This run uses the IHP SG13G2 PDK with a modified .lib file. The gates' delay, capacitance and power values were changed, so the results differ from those of the original IHP SG13G2. The other PDK files (.lef, .gds, wire RC) are unchanged.

--- src/rtl/readback_line_sequencer.sv ---
// Line sequencer for the DDR readback buffer: one burst request per line, drains the line
// into a small output FIFO and streams it out. Optional starvation timeout: READBACK_SEQ_TIMEOUT_EN.
module readback_line_sequencer #(
    parameter int unsigned DATA_WIDTH     = 32,
    parameter int unsigned MEM_DATA_BITS  = 256,
    parameter int unsigned BURST_LEN      = 128,
    parameter int unsigned LINE_GAP       = 4,
    parameter int unsigned TIMEOUT_CYCLES = 65535
) (
    input  logic                  ddr_clk_i,
    input  logic                  ddr_rst_n_i,
    input  logic                  start_i,
    input  logic [31:0]           start_line_i,
    input  logic [15:0]           line_num_i,
    output logic                  busy_o,
    output logic                  done_o,
    output logic                  err_o,
    output logic                  burst_flag_o,
    output logic [31:0]           burst_line_o,
    input  logic                  ddr_fifo_empty_i,
    output logic                  ddr_fifo_rd_en_o,
    input  logic                  ddr_fifo_rd_vld_i,
    input  logic [DATA_WIDTH-1:0] ddr_fifo_rd_data_i,
    output logic                  m_tvalid_o,
    input  logic                  m_tready_i,
    output logic [DATA_WIDTH-1:0] m_tdata_o,
    output logic                  m_tlast_o
);

    localparam int unsigned LINE_WORDS = BURST_LEN * MEM_DATA_BITS / DATA_WIDTH;
    localparam int unsigned CNT_W      = $clog2(LINE_WORDS + 1);
    localparam logic [CNT_W-1:0] LINE_WORDS_C = CNT_W'(LINE_WORDS);
    localparam logic [CNT_W-1:0] LAST_IDX     = CNT_W'(LINE_WORDS - 1);
    // GAP lasts LINE_GAP-1 cycles; with the registered request that leaves LINE_GAP idle cycles
    localparam logic [15:0]      GAP_LAST     = 16'(LINE_GAP - 2);

    if (LINE_GAP < 2 || TIMEOUT_CYCLES > 65535 || LINE_WORDS < 2) begin : g_param_check
        $error("readback_line_sequencer: invalid parameter set");
    end

    typedef enum logic [2:0] {
        S_IDLE,
        S_REQ,
        S_DRAIN,
        S_GAP,
        S_FLUSH,
        S_DONE
    } state_t;

    state_t state, state_nxt;

    logic [31:0]           cur_line;
    logic [15:0]           lines_left;
    logic [CNT_W-1:0]      issued;
    logic [CNT_W-1:0]      received;
    logic [15:0]           gap_cnt;
    logic                  inflight;
    logic [2:0]            occ;
    logic [2:0]            occ_pend;
    logic                  room_ok;
    logic [DATA_WIDTH:0]   fifo_mem [4];
    logic [1:0]            wr_ptr;
    logic [1:0]            rd_ptr;
    logic                  rd_en;
    logic                  push;
    logic                  pop;
    logic                  last_word;
    logic                  gap_done;
    logic                  timeout;
    logic                  burst_flag_q;
    logic [31:0]           burst_line_q;

    assign occ_pend  = occ + {2'b00, inflight};
    assign room_ok   = (occ_pend < 3'd3);
    assign last_word = (state == S_DRAIN) && ddr_fifo_rd_vld_i && (received == LAST_IDX);
    assign push      = ddr_fifo_rd_vld_i && ((state == S_DRAIN) || (state == S_FLUSH));
    assign pop       = (occ != 3'd0) && m_tready_i;
    assign gap_done  = (gap_cnt == GAP_LAST);

`ifdef READBACK_SEQ_TIMEOUT_EN
    logic [15:0] starve_cnt;
    logic        err_q;

    always_ff @(posedge ddr_clk_i or negedge ddr_rst_n_i) begin
        if (!ddr_rst_n_i) begin
            starve_cnt <= '0;
        end else if (state != S_DRAIN || ddr_fifo_rd_vld_i) begin
            starve_cnt <= '0;
        end else if (ddr_fifo_empty_i && room_ok) begin
            starve_cnt <= starve_cnt + 1'b1;
        end
    end

    assign timeout = (state == S_DRAIN) && (starve_cnt == 16'(TIMEOUT_CYCLES));

    always_ff @(posedge ddr_clk_i or negedge ddr_rst_n_i) begin
        if (!ddr_rst_n_i) begin
            err_q <= 1'b0;
        end else if (state == S_IDLE && start_i) begin
            err_q <= 1'b0;
        end else if (timeout) begin
            err_q <= 1'b1;
        end
    end

    assign err_o = err_q;
`else
    assign timeout = 1'b0;
    assign err_o   = 1'b0;
`endif

    always_ff @(posedge ddr_clk_i or negedge ddr_rst_n_i) begin
        if (!ddr_rst_n_i) begin
            state <= S_IDLE;
        end else begin
            state <= state_nxt;
        end
    end

    always_comb begin
        state_nxt = state;
        case (state)
            // an empty frame passes through FLUSH so done lands two cycles after start
            S_IDLE:  if (start_i) state_nxt = (line_num_i == 16'd0) ? S_FLUSH : S_REQ;
            S_REQ:   state_nxt = S_DRAIN;
            S_DRAIN: begin
                if (last_word) begin
                    state_nxt = (lines_left == 16'd1) ? S_FLUSH : S_GAP;
                end else if (timeout) begin
                    state_nxt = S_FLUSH;
                end
            end
            S_GAP:   if (gap_done) state_nxt = S_REQ;
            S_FLUSH: if (occ == 3'd0 && !inflight) state_nxt = S_DONE;
            S_DONE:  state_nxt = S_IDLE;
            default: state_nxt = S_IDLE;
        endcase
    end

    always_comb begin
        busy_o = (state != S_IDLE);
        done_o = (state == S_DONE);
        rd_en  = (state == S_DRAIN) && !ddr_fifo_empty_i && (issued < LINE_WORDS_C) && room_ok;
    end

    assign ddr_fifo_rd_en_o = rd_en;
    assign burst_flag_o     = burst_flag_q;
    assign burst_line_o     = burst_line_q;

    always_ff @(posedge ddr_clk_i or negedge ddr_rst_n_i) begin
        if (!ddr_rst_n_i) begin
            cur_line     <= '0;
            lines_left   <= '0;
            issued       <= '0;
            received     <= '0;
            gap_cnt      <= '0;
            inflight     <= 1'b0;
            burst_flag_q <= 1'b0;
            burst_line_q <= '0;
        end else begin
            inflight     <= rd_en;
            burst_flag_q <= (state == S_REQ);
            case (state)
                S_IDLE: begin
                    if (start_i) begin
                        cur_line   <= start_line_i;
                        lines_left <= line_num_i;
                    end
                end
                S_REQ: begin
                    burst_line_q <= cur_line;
                    issued       <= '0;
                    received     <= '0;
                end
                S_DRAIN: begin
                    gap_cnt <= '0;
                    if (rd_en) issued <= issued + 1'b1;
                    if (ddr_fifo_rd_vld_i) received <= received + 1'b1;
                    if (last_word) lines_left <= lines_left - 1'b1;
                end
                S_GAP: begin
                    gap_cnt <= gap_cnt + 1'b1;
                    if (gap_done) cur_line <= cur_line + 1'b1;
                end
                default: ;
            endcase
        end
    end

    // Output FIFO: entries hold {last, data}; occupancy is kept to 3 by the read throttle
    always_ff @(posedge ddr_clk_i or negedge ddr_rst_n_i) begin
        if (!ddr_rst_n_i) begin
            wr_ptr <= '0;
            rd_ptr <= '0;
            occ    <= '0;
            for (int unsigned i = 0; i < 4; i++) begin
                fifo_mem[i] <= '0;
            end
        end else begin
            if (push) begin
                fifo_mem[wr_ptr] <= {last_word, ddr_fifo_rd_data_i};
                wr_ptr           <= wr_ptr + 1'b1;
            end
            if (pop) begin
                rd_ptr <= rd_ptr + 1'b1;
            end
            case ({push, pop})
                2'b10:   occ <= occ + 1'b1;
                2'b01:   occ <= occ - 1'b1;
                default: occ <= occ;
            endcase
        end
    end

    assign m_tvalid_o = (occ != 3'd0);
    assign m_tdata_o  = fifo_mem[rd_ptr][DATA_WIDTH-1:0];
    assign m_tlast_o  = fifo_mem[rd_ptr][DATA_WIDTH];

endmodule
--- config.mk ---
export PLATFORM = ihp-sg13g2
export DESIGN_NAME = readback_line_sequencer
export DESIGN_NICKNAME = d
export VERILOG_FILES = /design/src/rtl/readback_line_sequencer.sv
export SDC_FILE = /design/constraint.sdc
export NUM_CORES = 1
export LEC_CHECK = 0
export BUFFER_PORTS_ARGS = -buffer_cell sg13g2_buf_2
export CAP_MARGIN = 15
export CORE_MARGIN = 22
export CORE_UTILIZATION = 58
export DETAILED_ROUTE_END_ITERATION = 10
export LIB_FILES = /design/modified/sg13g2_stdcell_typ_1p20V_25C.lib
export PLACE_DENSITY = 0.82
export SYNTH_ARGS = -nofsm -noshare
export SYNTH_HDL_FRONTEND = slang
export SYNTH_SLANG_ARGS = --single-unit
--- constraint.sdc ---
create_clock -name ddr_clk_i -period 1.4 [get_ports ddr_clk_i]
set_input_delay 0.14 -clock ddr_clk_i [delete_from_list [all_inputs] [get_ports ddr_clk_i]]
set_output_delay 0.14 -clock ddr_clk_i [all_outputs]
set_load 0.02 [all_outputs]
--- ihp-sg13g2_excerpts/config.mk ---
# Excerpt of ihp-sg13g2/config.mk
# The design's config.mk overrides what is set with ?=.
export DONT_USE_CELLS += \
sg13g2_lgcp_1 \
sg13g2_sighold \
sg13g2_slgcp_1 \
sg13g2_dfrbp_2
export CORE_MARGIN ?= 17.5
export PLACE_DENSITY ?= 0.65
export MIN_ROUTING_LAYER    ?= Metal2
export MAX_ROUTING_LAYER    ?= Metal5
--- ihp-sg13g2_excerpts/tech.lef ---
# Excerpt of ihp-sg13g2/lef/sg13g2_tech.lef
LAYER Metal2
  TYPE ROUTING ;
  DIRECTION VERTICAL ;
  PITCH 0.48 ;
  WIDTH 0.20 ;
END Metal2
LAYER Metal3
  TYPE ROUTING ;
  DIRECTION HORIZONTAL ;
  PITCH 0.42 ;
  WIDTH 0.20 ;
END Metal3
LAYER Metal4
  TYPE ROUTING ;
  DIRECTION VERTICAL ;
  PITCH 0.48 ;
  WIDTH 0.20 ;
END Metal4
LAYER Metal5
  TYPE ROUTING ;
  DIRECTION HORIZONTAL ;
  PITCH 0.42 ;
  WIDTH 0.20 ;
END Metal5
# Excerpt of ihp-sg13g2/lef/sg13g2_stdcell.lef
SITE CoreSite
  CLASS CORE ;
  SIZE 0.48 BY 3.78 ;
END CoreSite
--- ihp-sg13g2_excerpts/setRC.tcl ---
# Excerpt of ihp-sg13g2/setRC.tcl
# kohm/um and pF/um, for estimates until the routed wires are extracted.
set_layer_rc -layer Metal2 -resistance 2.53519E-03 -capacitance 1.69121E-04
set_layer_rc -layer Metal3 -resistance 1.54329E-03 -capacitance 1.82832E-04
set_layer_rc -layer Metal4 -resistance 6.31424E-04 -capacitance 1.66454E-04
set_layer_rc -layer Metal5 -resistance 6.84051E-04 -capacitance 8.57431E-05
set_wire_rc -signal -resistance 2.07259E-03 -capacitance 1.73072E-04
set_wire_rc -clock -resistance 2.48603E-03 -capacitance 1.44812E-04
--- ihp-sg13g2_excerpts/modified/cells.lib ---
/* Modified .lib (not the original IHP SG13G2 values) */
/* An excerpt, not the whole library; the values are the modified ones that the flow read. It holds,
   for a selection of cell families, the type with the most total area after synthesis (run 1). Some
   cells of the worst setup path after layout (run 1) are included. Delay tables are given for some
   arcs of that path, cut to the rows and columns near its slews and loads. Of an arc's conditions,
   only those that set its delay on the path are kept. The other tables are samples, cut to their
   first index points. Everything else is left out. */
/* /design/modified/sg13g2_stdcell_typ_1p20V_25C.lib (modified) */
library (sg13g2_stdcell_typ_1p20V_25C) {
  delay_model : table_lookup;
  capacitive_load_unit (1,pf);
  leakage_power_unit : "1pW";
  time_unit : "1ns";
  voltage_unit : "1V";
  nom_voltage : 1.2;
  power_lut_template (POWER_7x7ds1) {
    variable_1 : input_transition_time;
    variable_2 : total_output_net_capacitance;
  }
  lu_table_template (TIMING_DELAY_7x7ds1) {
    variable_1 : input_net_transition;
    variable_2 : total_output_net_capacitance;
  }
  power_lut_template (passive_POWER_7x1ds1) {
    variable_1 : input_transition_time;
  }
  cell (sg13g2_a21oi_1) {
    area : 9.072;
    cell_leakage_power : 72.1205;
    pin (Y) {
      direction : "output";
      function : "!((A1*A2)+B1)";
      timing () {
        related_pin : "A1";
        timing_sense : negative_unate;
        timing_type : combinational;
        cell_rise (TIMING_DELAY_7x7ds1) {
          index_1 ("0.0186, 0.0966");
          index_2 ("0.001, 0.0234");
          values ( \
            "0.0370591, 0.141175", \
            "0.0573918, 0.166818" \
          );
        }
      }
    }
    pin (A1) {
      direction : "input";
      capacitance : 0.0029235;
    }
    pin (A2) {
      direction : "input";
      capacitance : 0.00295801;
    }
    pin (B1) {
      direction : "input";
      capacitance : 0.00279194;
    }
  }
  cell (sg13g2_and2_1) {
    area : 9.072;
    cell_leakage_power : 90.8226;
    pin (X) {
      direction : "output";
      function : "(A*B)";
      timing () {
        related_pin : "A";
        timing_sense : positive_unate;
        timing_type : combinational;
        cell_rise (TIMING_DELAY_7x7ds1) {
          index_1 ("0.0186, 0.0966, 0.174");
          index_2 ("0.001, 0.0234, 0.039");
          values ( \
            "0.0417674, 0.0851017, 0.112635", \
            "0.0620469, 0.105994, 0.133479", \
            "0.0753549, 0.119823, 0.14745" \
          );
        }
      }
    }
    pin (A) {
      direction : "input";
      capacitance : 0.00180522;
    }
    pin (B) {
      direction : "input";
      capacitance : 0.00180065;
    }
  }
  cell (sg13g2_buf_1) {
    area : 7.2576;
    cell_leakage_power : 66.1902;
    pin (X) {
      direction : "output";
      function : "A";
      timing () {
        related_pin : "A";
        timing_sense : positive_unate;
        timing_type : combinational;
        cell_rise (TIMING_DELAY_7x7ds1) {
          index_1 ("0.0966, 0.174");
          index_2 ("0.0234, 0.039, 0.0648");
          values ( \
            "0.122367, 0.158157, 0.217046", \
            "0.140039, 0.175761, 0.234749" \
          );
        }
      }
    }
    pin (A) {
      direction : "input";
      capacitance : 0.00169754;
    }
  }
  cell (sg13g2_buf_2) {
    area : 9.072;
    pin (X) {
      direction : "output";
      function : "A";
      timing () {
        related_pin : "A";
        timing_sense : positive_unate;
        timing_type : combinational;
        cell_rise (TIMING_DELAY_7x7ds1) {
          index_1 ("0.0186, 0.0966, 0.174");
          index_2 ("0.078, 0.1296");
          values ( \
            "0.139373, 0.198373", \
            "0.170921, 0.22988", \
            "0.192055, 0.251086" \
          );
        }
        cell_fall (TIMING_DELAY_7x7ds1) {
          index_1 ("0.0186, 0.0966");
          index_2 ("0.001, 0.0468");
          values ( \
            "0.0500591, 0.100506", \
            "0.0798095, 0.131322" \
          );
        }
      }
    }
    pin (A) {
      direction : "input";
      capacitance : 0.00196444;
    }
  }
  cell (sg13g2_dfrbpq_1) {
    area : 48.9888;
    cell_leakage_power : 234.837;
    pin (Q) {
      direction : "output";
      function : "IQ";
    }
    pin (CLK) {
      direction : "input";
      capacitance : 0.0026312;
      internal_power () {
        rise_power (passive_POWER_7x1ds1) {
          index_1 ("0.0186, 0.0966");
          values ( \
            "0.0106049, 0.0102341" \
          );
        }
      }
    }
    pin (D) {
      direction : "input";
      capacitance : 0.00134864;
    }
    pin (RESET_B) {
      direction : "input";
      capacitance : 0.00483233;
    }
    ff (IQ,IQN) {
      clear : "RESET_B'";
      clocked_on : "CLK";
      next_state : "D";
    }
  }
  cell (sg13g2_dfrbpq_2) {
    area : 50.8032;
    pin (Q) {
      direction : "output";
      function : "IQ";
      timing () {
        related_pin : "CLK";
        timing_sense : non_unate;
        timing_type : rising_edge;
        cell_rise (TIMING_DELAY_7x7ds1) {
          index_1 ("0.0186, 0.0966");
          index_2 ("0.0468, 0.078");
          values ( \
            "0.22489, 0.265836", \
            "0.260178, 0.301092" \
          );
        }
      }
    }
    pin (CLK) {
      direction : "input";
      capacitance : 0.00264011;
    }
    pin (D) {
      direction : "input";
      capacitance : 0.00135212;
    }
    pin (RESET_B) {
      direction : "input";
      capacitance : 0.00487418;
    }
    ff (IQ,IQN) {
      clear : "RESET_B'";
      clocked_on : "CLK";
      next_state : "D";
    }
  }
  cell (sg13g2_inv_1) {
    area : 5.4432;
    cell_leakage_power : 30.8716;
    pin (Y) {
      direction : "output";
      function : "!(A)";
      timing () {
        related_pin : "A";
        timing_sense : negative_unate;
        timing_type : combinational;
        cell_rise (TIMING_DELAY_7x7ds1) {
          index_1 ("0.0186, 0.0966");
          index_2 ("0.001, 0.0234");
          values ( \
            "0.0199478, 0.08235", \
            "0.0386384, 0.123558" \
          );
        }
      }
    }
    pin (A) {
      direction : "input";
      capacitance : 0.00275275;
    }
  }
  cell (sg13g2_mux2_1) {
    area : 18.144;
    cell_leakage_power : 155.194;
    pin (X) {
      direction : "output";
      function : "(!S*A0)+(S*A1)";
      internal_power () {
        related_pin : "S";
        rise_power (POWER_7x7ds1) {
          index_1 ("0.0186, 0.0966, 0.174");
          index_2 ("0.001, 0.0234, 0.039");
          values ( \
            "0.0147951, 0.0154155, 0.0154603", \
            "0.0146463, 0.0152352, 0.0153304", \
            "0.0145954, 0.0150689, 0.0151693" \
          );
        }
      }
    }
    pin (A0) {
      direction : "input";
      capacitance : 0.00239127;
    }
    pin (A1) {
      direction : "input";
      capacitance : 0.00248076;
    }
    pin (S) {
      direction : "input";
      capacitance : 0.00434327;
    }
  }
  cell (sg13g2_mux4_1) {
    area : 38.1024;
    pin (X) {
      direction : "output";
      function : "(A0*(!S0*!S1))+(A1*(S0*!S1))+(A2*(!S0*S1))+(A3*(S0*S1))";
      timing () {
        related_pin : "S0";
        timing_sense : negative_unate;
        timing_type : combinational;
        when : "(A2 * !A3 * S1)";
        cell_fall (TIMING_DELAY_7x7ds1) {
          index_1 ("0.0966, 0.174");
          index_2 ("0.001, 0.0234");
          values ( \
            "0.250838, 0.337297", \
            "0.277863, 0.364228" \
          );
        }
      }
    }
    pin (A0) {
      direction : "input";
      capacitance : 0.00239286;
    }
    pin (A1) {
      direction : "input";
      capacitance : 0.00237338;
    }
    pin (A2) {
      direction : "input";
      capacitance : 0.0023917;
    }
    pin (A3) {
      direction : "input";
      capacitance : 0.00244482;
    }
    pin (S0) {
      direction : "input";
      capacitance : 0.00709395;
    }
    pin (S1) {
      direction : "input";
      capacitance : 0.00431552;
    }
  }
  cell (sg13g2_nand2_1) {
    area : 7.2576;
    cell_leakage_power : 77.9958;
    pin (Y) {
      direction : "output";
      function : "!(A*B)";
      timing () {
        related_pin : "A";
        timing_sense : negative_unate;
        timing_type : combinational;
        cell_rise (TIMING_DELAY_7x7ds1) {
          index_1 ("0.0186, 0.0966, 0.174");
          index_2 ("0.001, 0.0234, 0.039");
          values ( \
            "0.0149939, 0.0573278, 0.0858634", \
            "0.0288457, 0.0854786, 0.115032", \
            "0.0357583, 0.107783, 0.140866" \
          );
        }
      }
    }
    pin (A) {
      direction : "input";
      capacitance : 0.00271277;
    }
    pin (B) {
      direction : "input";
      capacitance : 0.00279943;
    }
  }
  cell (sg13g2_nor2_1) {
    area : 7.2576;
    cell_leakage_power : 37.3156;
    pin (Y) {
      direction : "output";
      function : "!(A+B)";
      timing () {
        related_pin : "A";
        timing_sense : negative_unate;
        timing_type : combinational;
        cell_rise (TIMING_DELAY_7x7ds1) {
          index_1 ("0.0186, 0.0966, 0.174");
          index_2 ("0.001, 0.0234, 0.039");
          values ( \
            "0.0427869, 0.176375, 0.26795", \
            "0.0669228, 0.208121, 0.300003", \
            "0.0800374, 0.23582, 0.328875" \
          );
        }
      }
    }
    pin (A) {
      direction : "input";
      capacitance : 0.00291905;
    }
    pin (B) {
      direction : "input";
      capacitance : 0.0028023;
    }
  }
  cell (sg13g2_o21ai_1) {
    area : 9.072;
    cell_leakage_power : 79.7832;
    pin (Y) {
      direction : "output";
      function : "!((A1+A2)*B1)";
      timing () {
        related_pin : "A1";
        timing_sense : negative_unate;
        timing_type : combinational;
        cell_rise (TIMING_DELAY_7x7ds1) {
          index_1 ("0.0186, 0.0966");
          index_2 ("0.001, 0.0234, 0.039");
          values ( \
            "0.0367628, 0.122995, 0.182041", \
            "0.0524416, 0.140818, 0.20002" \
          );
        }
      }
      internal_power () {
        related_pin : "B1";
        rise_power (POWER_7x7ds1) {
          index_1 ("0.0186, 0.0966");
          index_2 ("0.001, 0.0234");
          values ( \
            "0.00245112, 0.00319442", \
            "0.00222914, 0.00285281" \
          );
        }
      }
    }
    pin (A1) {
      direction : "input";
      capacitance : 0.00222522;
    }
    pin (A2) {
      direction : "input";
      capacitance : 0.0022048;
    }
    pin (B1) {
      direction : "input";
      capacitance : 0.00211836;
    }
  }
  cell (sg13g2_or2_1) {
    area : 9.072;
    cell_leakage_power : 71.2349;
    pin (X) {
      direction : "output";
      function : "(A+B)";
      timing () {
        related_pin : "A";
        timing_sense : positive_unate;
        timing_type : combinational;
        cell_rise (TIMING_DELAY_7x7ds1) {
          index_1 ("0.0186, 0.0966, 0.174");
          index_2 ("0.001, 0.0234");
          values ( \
            "0.0484754, 0.105213", \
            "0.0804361, 0.137624", \
            "0.101047, 0.158983" \
          );
        }
      }
    }
    pin (A) {
      direction : "input";
      capacitance : 0.00234531;
    }
    pin (B) {
      direction : "input";
      capacitance : 0.00218226;
    }
  }
  cell (sg13g2_tielo) {
    area : 7.2576;
    cell_leakage_power : 31.2379;
    pin (L_LO) {
      direction : "output";
      function : "0";
    }
  }
  cell (sg13g2_xnor2_1) {
    area : 14.5152;
    cell_leakage_power : 188.924;
    pin (Y) {
      direction : "output";
      function : "!(A^B)";
      timing () {
        related_pin : "A";
        timing_sense : non_unate;
        timing_type : combinational;
        cell_rise (TIMING_DELAY_7x7ds1) {
          index_1 ("0.0186, 0.0966");
          index_2 ("0.001, 0.0234, 0.039");
          values ( \
            "0.0435169, 0.149132, 0.221078", \
            "0.0655502, 0.174866, 0.247103" \
          );
        }
      }
    }
    pin (A) {
      direction : "input";
      capacitance : 0.00382282;
    }
    pin (B) {
      direction : "input";
      capacitance : 0.00346005;
    }
  }
}
# results with the modified .lib
Cells and area after synthesis (run 1), for the excerpt's cell types

Cells by type:

| library cell                  | number | area (um^2) |
|---|---|---|
| dfrbpq_1                      | 262    | 12835.1 |
| mux2_1                        | 173    | 3138.9 |
| mux4_1                        | 33     | 1257.4 |
| o21ai_1                       | 104    | 943.5 |
| buf_1                         | 80     | 580.6 |
| a21oi_1                       | 46     | 417.3 |
| nor2_1                        | 57     | 413.7 |
| nand2_1                       | 52     | 377.4 |
| buf_2                         | 32     | 290.3 |
| inv_1                         | 50     | 272.2 |
| xnor2_1                       | 11     | 159.7 |
| and2_1                        | 17     | 154.2 |
| or2_1                         | 8      | 72.6 |
| tielo                         | 1      | 7.3 |
| types not in the excerpt (24) | 223    | 2653.3 |
| all cells                     | 1149   | 23573.3 |

Worst setup path after layout (run 1), arc by arc

With extracted wires. A load is pins plus wire; the timer also models wire resistance, so a delay can differ from the table's value at that load.

Kind: register -> output
Launch clock arrival: 0.2260 ns

Arc by arc:

| library cell | arc      | edge in and out | wire delay to the input (ns) | input slew (ns) | fanout | output load (pF) | arc delay (ns) | arrival at the output (ns) |
|---|---|---|---|---|---|---|---|---|
| dfrbpq_2     | CLK to Q | rise to rise    | 0.0000                       | 0.0193          | 7      | 0.0556           | 0.2360         | 0.4620 |
| buf_1        | A to X   | rise to rise    | 0.0012                       | 0.1124          | 3      | 0.0306           | 0.1424         | 0.6056 |
| buf_2        | A to X   | rise to rise    | 0.0002                       | 0.1073          | 8      | 0.0880           | 0.1838         | 0.7896 |
| mux4_1       | S0 to X  | rise to fall    | 0.0029                       | 0.1512          | 1      | 0.0083           | 0.2981         | 1.0906 |
| buf_2        | A to X   | fall to fall    | 0.0001                       | 0.0578          | 1      | 0.0244           | 0.0907         | 1.1815 |

Arrival time: 1.1820 ns
Data required time: 1.2600 ns
Path slack: 0.0780 ns

# results with the modified .lib
==> results of run 1 <==
## synthesized netlist by cell type, drive strengths merged (5+ instances only)
library cell  count  share of area
xnor2            11         0.0068
nor2             57          0.018
a21o             13         0.0070
nand2            54          0.017
and3              5         0.0027
or2               9         0.0035
buf             129          0.051
nand4            19         0.0088
and4              9         0.0055
and2             17         0.0065
inv              50          0.012
o21ai           104          0.040
dfrbpq          262           0.54
mux4             33          0.053
a221oi            6         0.0037
mux2            173           0.13
nand2b            9         0.0035
nor4             25          0.014
a22oi            32          0.015
a21oi            47          0.018
nor3             29          0.012
nand3            39          0.015
## per-stage QoR
step	instance area [um2]	cells	hold WS [ns]	util	power [mW]
6_report	26900	1378	0.0777	0.669	26.4
5_1_grt	26900	1378	0.0524	0.669	27.2
4_1_cts	26900	1378	0.0513	0.669	26.5
3_5_place_dp	24900	1328	0.232	0.618	20.1
3_3_place_gp	24900	1328	0.229	0.618	19.9
2_1_floorplan	23600	1149	0.215	-	18.4
## where the power goes
group	switching [mW]	internal, mW
Sequential	0.919	12.5
Combinational	2.30	4.55
Clock	2.04	4.11
Total	5.26	21.2
## kinds of logic after synthesis
family	share of synthesized area
AO/OA/AOI/OAI	0.0838
XOR/XNOR	0.00924
buffers and inverters	0.0630
flip-flops	0.544
multiplexers	0.186
other	0.000308
AND/OR/NAND/NOR	0.113
## worst max-delay path: stages (launching register included)
cell and delay [ns]:
dfrbpq_2 0.24, buf_1 0.14, buf_2 0.18, mux4_1 0.30, buf_2 0.09
## area by class of cell
class / count / area (um2)
fillers: 1726 / 13300
clock buffers: 49 / 2030
tie cells: 1 / 7.26
multi-input cells: 707 / 9250
clock inverters: 1 / 7.26
repair buffers: 308 / 2550
inverters: 50 / 272
flip-flops and latches: 262 / 12800
## metal layers
metal / vias to the layer above / wire length (um)
Metal3: 272 / 20400
Metal1: 4775 / -
Metal2: 4596 / 24500
Metal5: - / 0
Metal4: 0 / 1470
## worst max-delay path by stage
stage                     slack [ns]  cells past startpoint                  start                    endpoint
after floorplan                 0.31                      3  rd_ptr[0]$_DFFE_PN0P_               m_tdata_o[10]
after global placement          0.18                      8   state[2]$_DFFE_PN0P_    fifo_mem[73]$_DFFE_PN0P_
after detailed placement        0.15                      8   state[2]$_DFFE_PN0P_    fifo_mem[74]$_DFFE_PN0P_
after CTS                       0.06                      4  rd_ptr[0]$_DFFE_PN0P_                m_tdata_o[7]
after global routing           0.002                      8   state[1]$_DFFE_PN0P_  lines_left[14]$_DFFE_PN0P_
final                           0.08                      4  rd_ptr[0]$_DFFE_PN0P_                m_tdata_o[7]
## sequential cells by signal, summed over array words and instances (netlist names), 2 cells and up
register,cells
fifo_mem,132
burst_line_o,32
cur_line,32
gap_cnt,16
lines_left,16
issued,11
received,11
occ,3
state,3
rd_ptr,2
wr_ptr,2
## layout by cell type (no fill, tap or decap), types with 3 or more instances in the layout
cell	netlist	final
a21o_1	13	13
a21oi_1	46	46
a221oi_1	6	6
a22oi_1	32	32
and2_1	17	17
and3_1	5	5
and4_1	9	9
buf_1	80	135
buf_16	1	40
buf_2	32	173
buf_8	7	9
dfrbpq_1	262	261
inv_1	50	50
mux2_1	173	173
mux4_1	33	33
nand2_1	52	52
nand2b_1	9	9
nand3_1	39	39
nand3b_1	3	3
nand4_1	19	19
nor2_1	57	57
nor3_1	25	25
nor3_2	4	4
nor4_1	20	20
nor4_2	5	5
o21ai_1	104	104
or2_1	8	8
or4_1	4	4
xnor2_1	11	11
xor2_1	4	4
==> impl_metrics.py, run 1 <==
metrics = {
    "die": {
        "die_y_um": 246,
        "die_area_um2": 60300,
        "taps": 0,
        "core_area_um2": 40300,
        "row_count": 53,
        "die_w_um": 246,
        "start_util": 0.585,
        "io_pins": 157,
    },
    "worst_hold_path": {
        "hold_end": "lines_left[0]$_DFFE_PN0P_",
        "holdPathStages": 3,
        "hold_class": "in2reg",
        "hp-start": "line_num_i[0]",
    },
    "run": {
        "maxCapViolations": 0,
    },
    "global_routing": {
        "grt_max_degree": 9,
        "antenna_found_initial": 0,
        "grt_pass1_wl_um": 71000,
        "grt_overflow": 0,
        "metal2_usage": 0.253,
        "grt_util_metal3": 0.153,
        "busiest_layer": "Metal2",
        "grt_pass1_vias": 9786,
        "grt_use_total": 0.0990,
        "grt_util_metal4": 0.000860,
    },
    "sta": {
        "fin_crit_ns": 1.32,
        "fin_worst_skew_ns": 0.0125,
        "slew_headroom": 0.857,
        "hold_viol": 0,
        "final.setup.tns_ns": 0,
        "rsz0062_at_grt": "no",
        "maxSlewViolCount": 0,
        "tightest_slew_ns": 0.359,
        "min_period_over_period": 0.944,
        "max_freq_mhz": 756,
        "setup_viol": 0,
        "finalWorstSetupSlack_ns": 0.0780,
        "fanout_violations": 0,
    },
    "placement": {
        "port-buffer-count": 155,
        "pre_cts_ws_ns": 0.148,
        "gp_congestion": 0.548,
        "dp_hpwl_um": 33900,
    },
    "cells_and_area": {
        "finalNetCount": 1458,
        "layout-drive-gt1-share": 0.173,
        "area_growth_pct": 14.3,
        "diodes": 0,
    },
    "setup_path": {
        "reg2reg_from": "state[1]$_DFFE_PN0P_",
        "critPathArrivalTime_ns": 1.18,
        "critPathRequiredTime_ns": 1.26,
        "r2r_slack_ns": 0.09,
        "cp_max_fo": 8,
        "cp-end-kind": "output port",
        "cp-start-kind": "register",
        "r2r_cells": 8,
        "r2r_end": "fifo_mem[75]$_DFFE_PN0P_",
        "path_class": "reg2out",
    },
    "power_and_ir_drop": {
        "irDropWorstVdd_mv": 13.5,
        "p_per_area_nw_per_um2": 981,
        "p_leak_nw": 579,
    },
    "clocking": {
        "clk_latency_ns": 0.23,
        "cts_tree": "built",
        "root_buffer": "buf_8",
        "path_clk_slew_ns": 0.02,
        "cts_buffer_depth": 3,
        "hold_buffers": 0,
        "cts_sinks": 262,
        "cts_made_buffers": 42,
        "post-cts-setup-buffers": 0,
        "post_cts_resized": 2,
        "ctsHtreeMaxLevel": 3,
    },
    "synth": {
        "netlist_instances": 1149,
        "yosysSeqAreaShare": 0.544,
        "synthesis.area_um2": 23600,
        "synth.distinct_cells": 38,
        "syn_area_per_cell_um2": 20.5,
        "ys_warn_count": 1,
        "ys_seq_elements": 262,
        "synth_nets": 1235,
        "synth_ff_type": "dfrbpq_1",
    },
    "drt": {
        "drt_iter0_markers": 700,
        "drc": 0,
        "first_pass_iters": 4,
        "via_count": 9643,
        "wire_per_inst_um": 33.6,
        "wl_um": 46400,
        "via_per_inst": 7.00,
        "ant_nets": 0,
    },
    "outcome": {
        "status": "completed",
    },
}
(Power assumes the default switching activity.)
==> run 2, diff against run 1 <==
- BUFFER_PORTS_ARGS: -buffer_cell sg13g2_buf_2 -> unset
- CORE_UTILIZATION: 58 -> 62
- CTS_CLUSTER_DIAMETER: unset -> 100
- DONT_BUFFER_PORTS: unset -> 1
# results with the modified .lib
==> impl_metrics.py, run 2 (synthesis gave the netlist of run 1 again) <==
metrics = {
    "drt": {
        "drt-metal2-wl_um": 22400,
        "wl_metal3_um": 18900,
        "first_pass_iters": 4,
        "via_count": 8926,
        "drc": 0,
        "wire_per_inst_um": 36.1,
        "ant_nets": 0,
        "wl_um": 42800,
        "wl_metal4_um": 1520,
        "drt_iter0_markers": 475,
        "via_per_inst": 7.54,
    },
    "setup_path": {
        "r2r_end": "fifo_mem[4]$_DFFE_PN0P_",
        "cp_max_fo": 8,
        "cp-end-kind": "register",
        "r2r_slack_ns": 0.11,
        "critPathArrivalTime_ns": 1.39,
        "reg2reg_from": "state[1]$_DFFE_PN0P_",
        "cp-start-kind": "register",
        "path_class": "reg2reg",
        "r2r_cells": 7,
        "critPathRequiredTime_ns": 1.50,
    },
    "sta": {
        "min_period_over_period": 0.923,
        "rsz0062_at_grt": "no",
        "final.setup.tns_ns": 0,
        "tightest_slew_ns": 0.488,
        "fanout_violations": 0,
        "fin_crit_ns": 1.29,
        "maxSlewViolCount": 0,
        "slew_headroom": 0.805,
        "fin_worst_skew_ns": 0.00509,
        "hold_viol": 0,
        "max_freq_mhz": 774,
        "setup_viol": 0,
    },
    "power_and_ir_drop": {
        "p_clk_frac": 0.241,
        "p_comb_frac": 0.237,
        "irDropWorstVdd_mv": 13.5,
        "p_int_mw": 20.7,
        "swShare": 0.189,
        "p_leak_nw": 529,
        "seq_power_share": 0.523,
        "p_total_mw": 25.5,
        "switchingPower_mw": 4.83,
        "p_per_area_nw_per_um2": 1010,
    },
    "clocking": {
        "cts_made_buffers": 42,
        "cts_buffer_depth": 3,
        "root_buffer": "buf_8",
        "ctsHtreeMaxLevel": 3,
        "path_clk_slew_ns": 0.02,
        "cts_sinks": 262,
        "clk_latency_ns": 0.22,
        "cts_tree": "built",
    },
    "cells_and_area": {
        "fill_cells": 1567,
        "final_cell_area_um2": 25300,
        "regMostFlops": "fifo_mem",
        "seq_area_um2": 12800,
        "diodes": 0,
        "largest_reg_flops": 132,
        "layout-drive-gt1-share": 0.0650,
        "area_growth_pct": 7.35,
        "multi_input_comb_area_um2": 9250,
        "finalNetCount": 1264,
        "final_common_cell": "dfrbpq_1",
        "layout_common_cells": "dfrbpq_1 (262), mux2_1 (173), o21ai_1 (104), buf_1 (95), nor2_1 (57)",
    },
    "die": {
        "core_area_um2": 37600,
        "start_util": 0.627,
        "die_area_um2": 57100,
        "io_pins": 157,
        "row_count": 51,
        "die_w_um": 239,
        "taps": 0,
        "die_y_um": 239,
    },
    "global_routing": {
        "grt_use_total": 0.0966,
        "antenna_found_initial": 0,
        "grt_pass1_vias": 8864,
        "grt_overflow": 0,
        "grt_pass1_wl_um": 65200,
        "grt_max_degree": 263,
    },
    "placement": {
        "dp_hpwl_um": 29900,
        "placed_area_um2": 23100,
        "port-buffer-count": 0,
        "gp_congestion": 0.536,
    },
    "worst_hold_path": {
        "holdPathStages": 2,
        "hp-start": "m_tready_i",
        "hold_class": "in2reg",
        "hold_end": "rd_ptr[0]$_DFFE_PN0P_",
    },
    "outcome": {
        "status": "completed",
    },
    "run": {
        "maxCapViolations": 0,
    },
}
run 2: cell count changes in the layout (fill, tap and decap cells not counted), sizes merged:
cell         previous run  this run
dlygate4sd3             0         6
buf                   357       157
run 2: final cells by class:
cell class | instances | share of cell area
multi-input cells | 707 | 0.365
inverters | 50 | 0.0108
clock buffers | 49 | 0.0801
clock inverters | 1 | 0.000287
repair buffers | 114 | 0.0360
flip-flops and latches | 262 | 0.507
tie cells | 1 | 0.000287
run 2: critical path, stage by stage (launching register included):
cell and delay (ns):
dfrbpq_1 0.21, nor2b_2 0.14, o21ai_1 0.09, inv_1 0.08
nand3_1 0.19, buf_2 0.17, buf_2 0.13, mux2_1 0.16
run 2: repair_timing:
action	4_1_cts	5_1_grt
endpoints found under the setup margin	0	9
hold buffers	2	4
setup buffers	0	5
endpoints found under the hold margin	2	4
resized for setup	0	2
run 2: how the worst max path moves through the flow:
stage | start | end | slack, ns | cells past startpoint
final | state[1]$_DFFE_PN0P_ | fifo_mem[4]$_DFFE_PN0P_ | 0.11 | 7
after detailed placement | state[0]$_DFFE_PN0P_ | cur_line[5]$_DFFE_PN0P_ | 0.13 | 8
after CTS | rd_ptr[0]$_DFFE_PN0P_ | m_tdata_o[25] | 0.08 | 2
after global routing | state[1]$_DFFE_PN0P_ | fifo_mem[67]$_DFFE_PN0P_ | 0.009 | 8
after floorplan | rd_ptr[0]$_DFFE_PN0P_ | m_tdata_o[10] | 0.31 | 3
after global placement | state[2]$_DFFE_PN0P_ | fifo_mem[40]$_DFFE_PN0P_ | 0.19 | 7
run 2: per-layer routing:
layer / global-route usage / up-vias / part of all wire
Metal5: 0 / - / 0.000023
Metal4: 0.00297 / 2 / 0.035
Metal3: 0.148 / 253 / 0.44
Metal2: 0.246 / 4281 / 0.52
Metal1: - / 4390 / -
run 2: power groups by stage:
stage,Sequential [mW],Combinational [mW],Clock [mW]
4_1_cts,13.3,6.09,6.18
5_1_grt,13.5,6.36,6.43
3_3_place_gp,13.3,5.87,0
3_5_place_dp,13.3,5.99,0
2_1_floorplan,12.9,5.48,0
6_report,13.3,6.05,6.14
run 2: stage by stage:
stage,worst slack [ns],hold WS (ns),cells,utilization
global route,0.00858,0.000261,1184,0.674
detailed placement,0.131,0.232,1123,0.616
CTS,0.0792,0.000187,1175,0.671
finish,0.108,0.0157,1184,0.674
floorplan,0.312,0.215,1149,-
global placement,0.185,0.228,1123,0.616
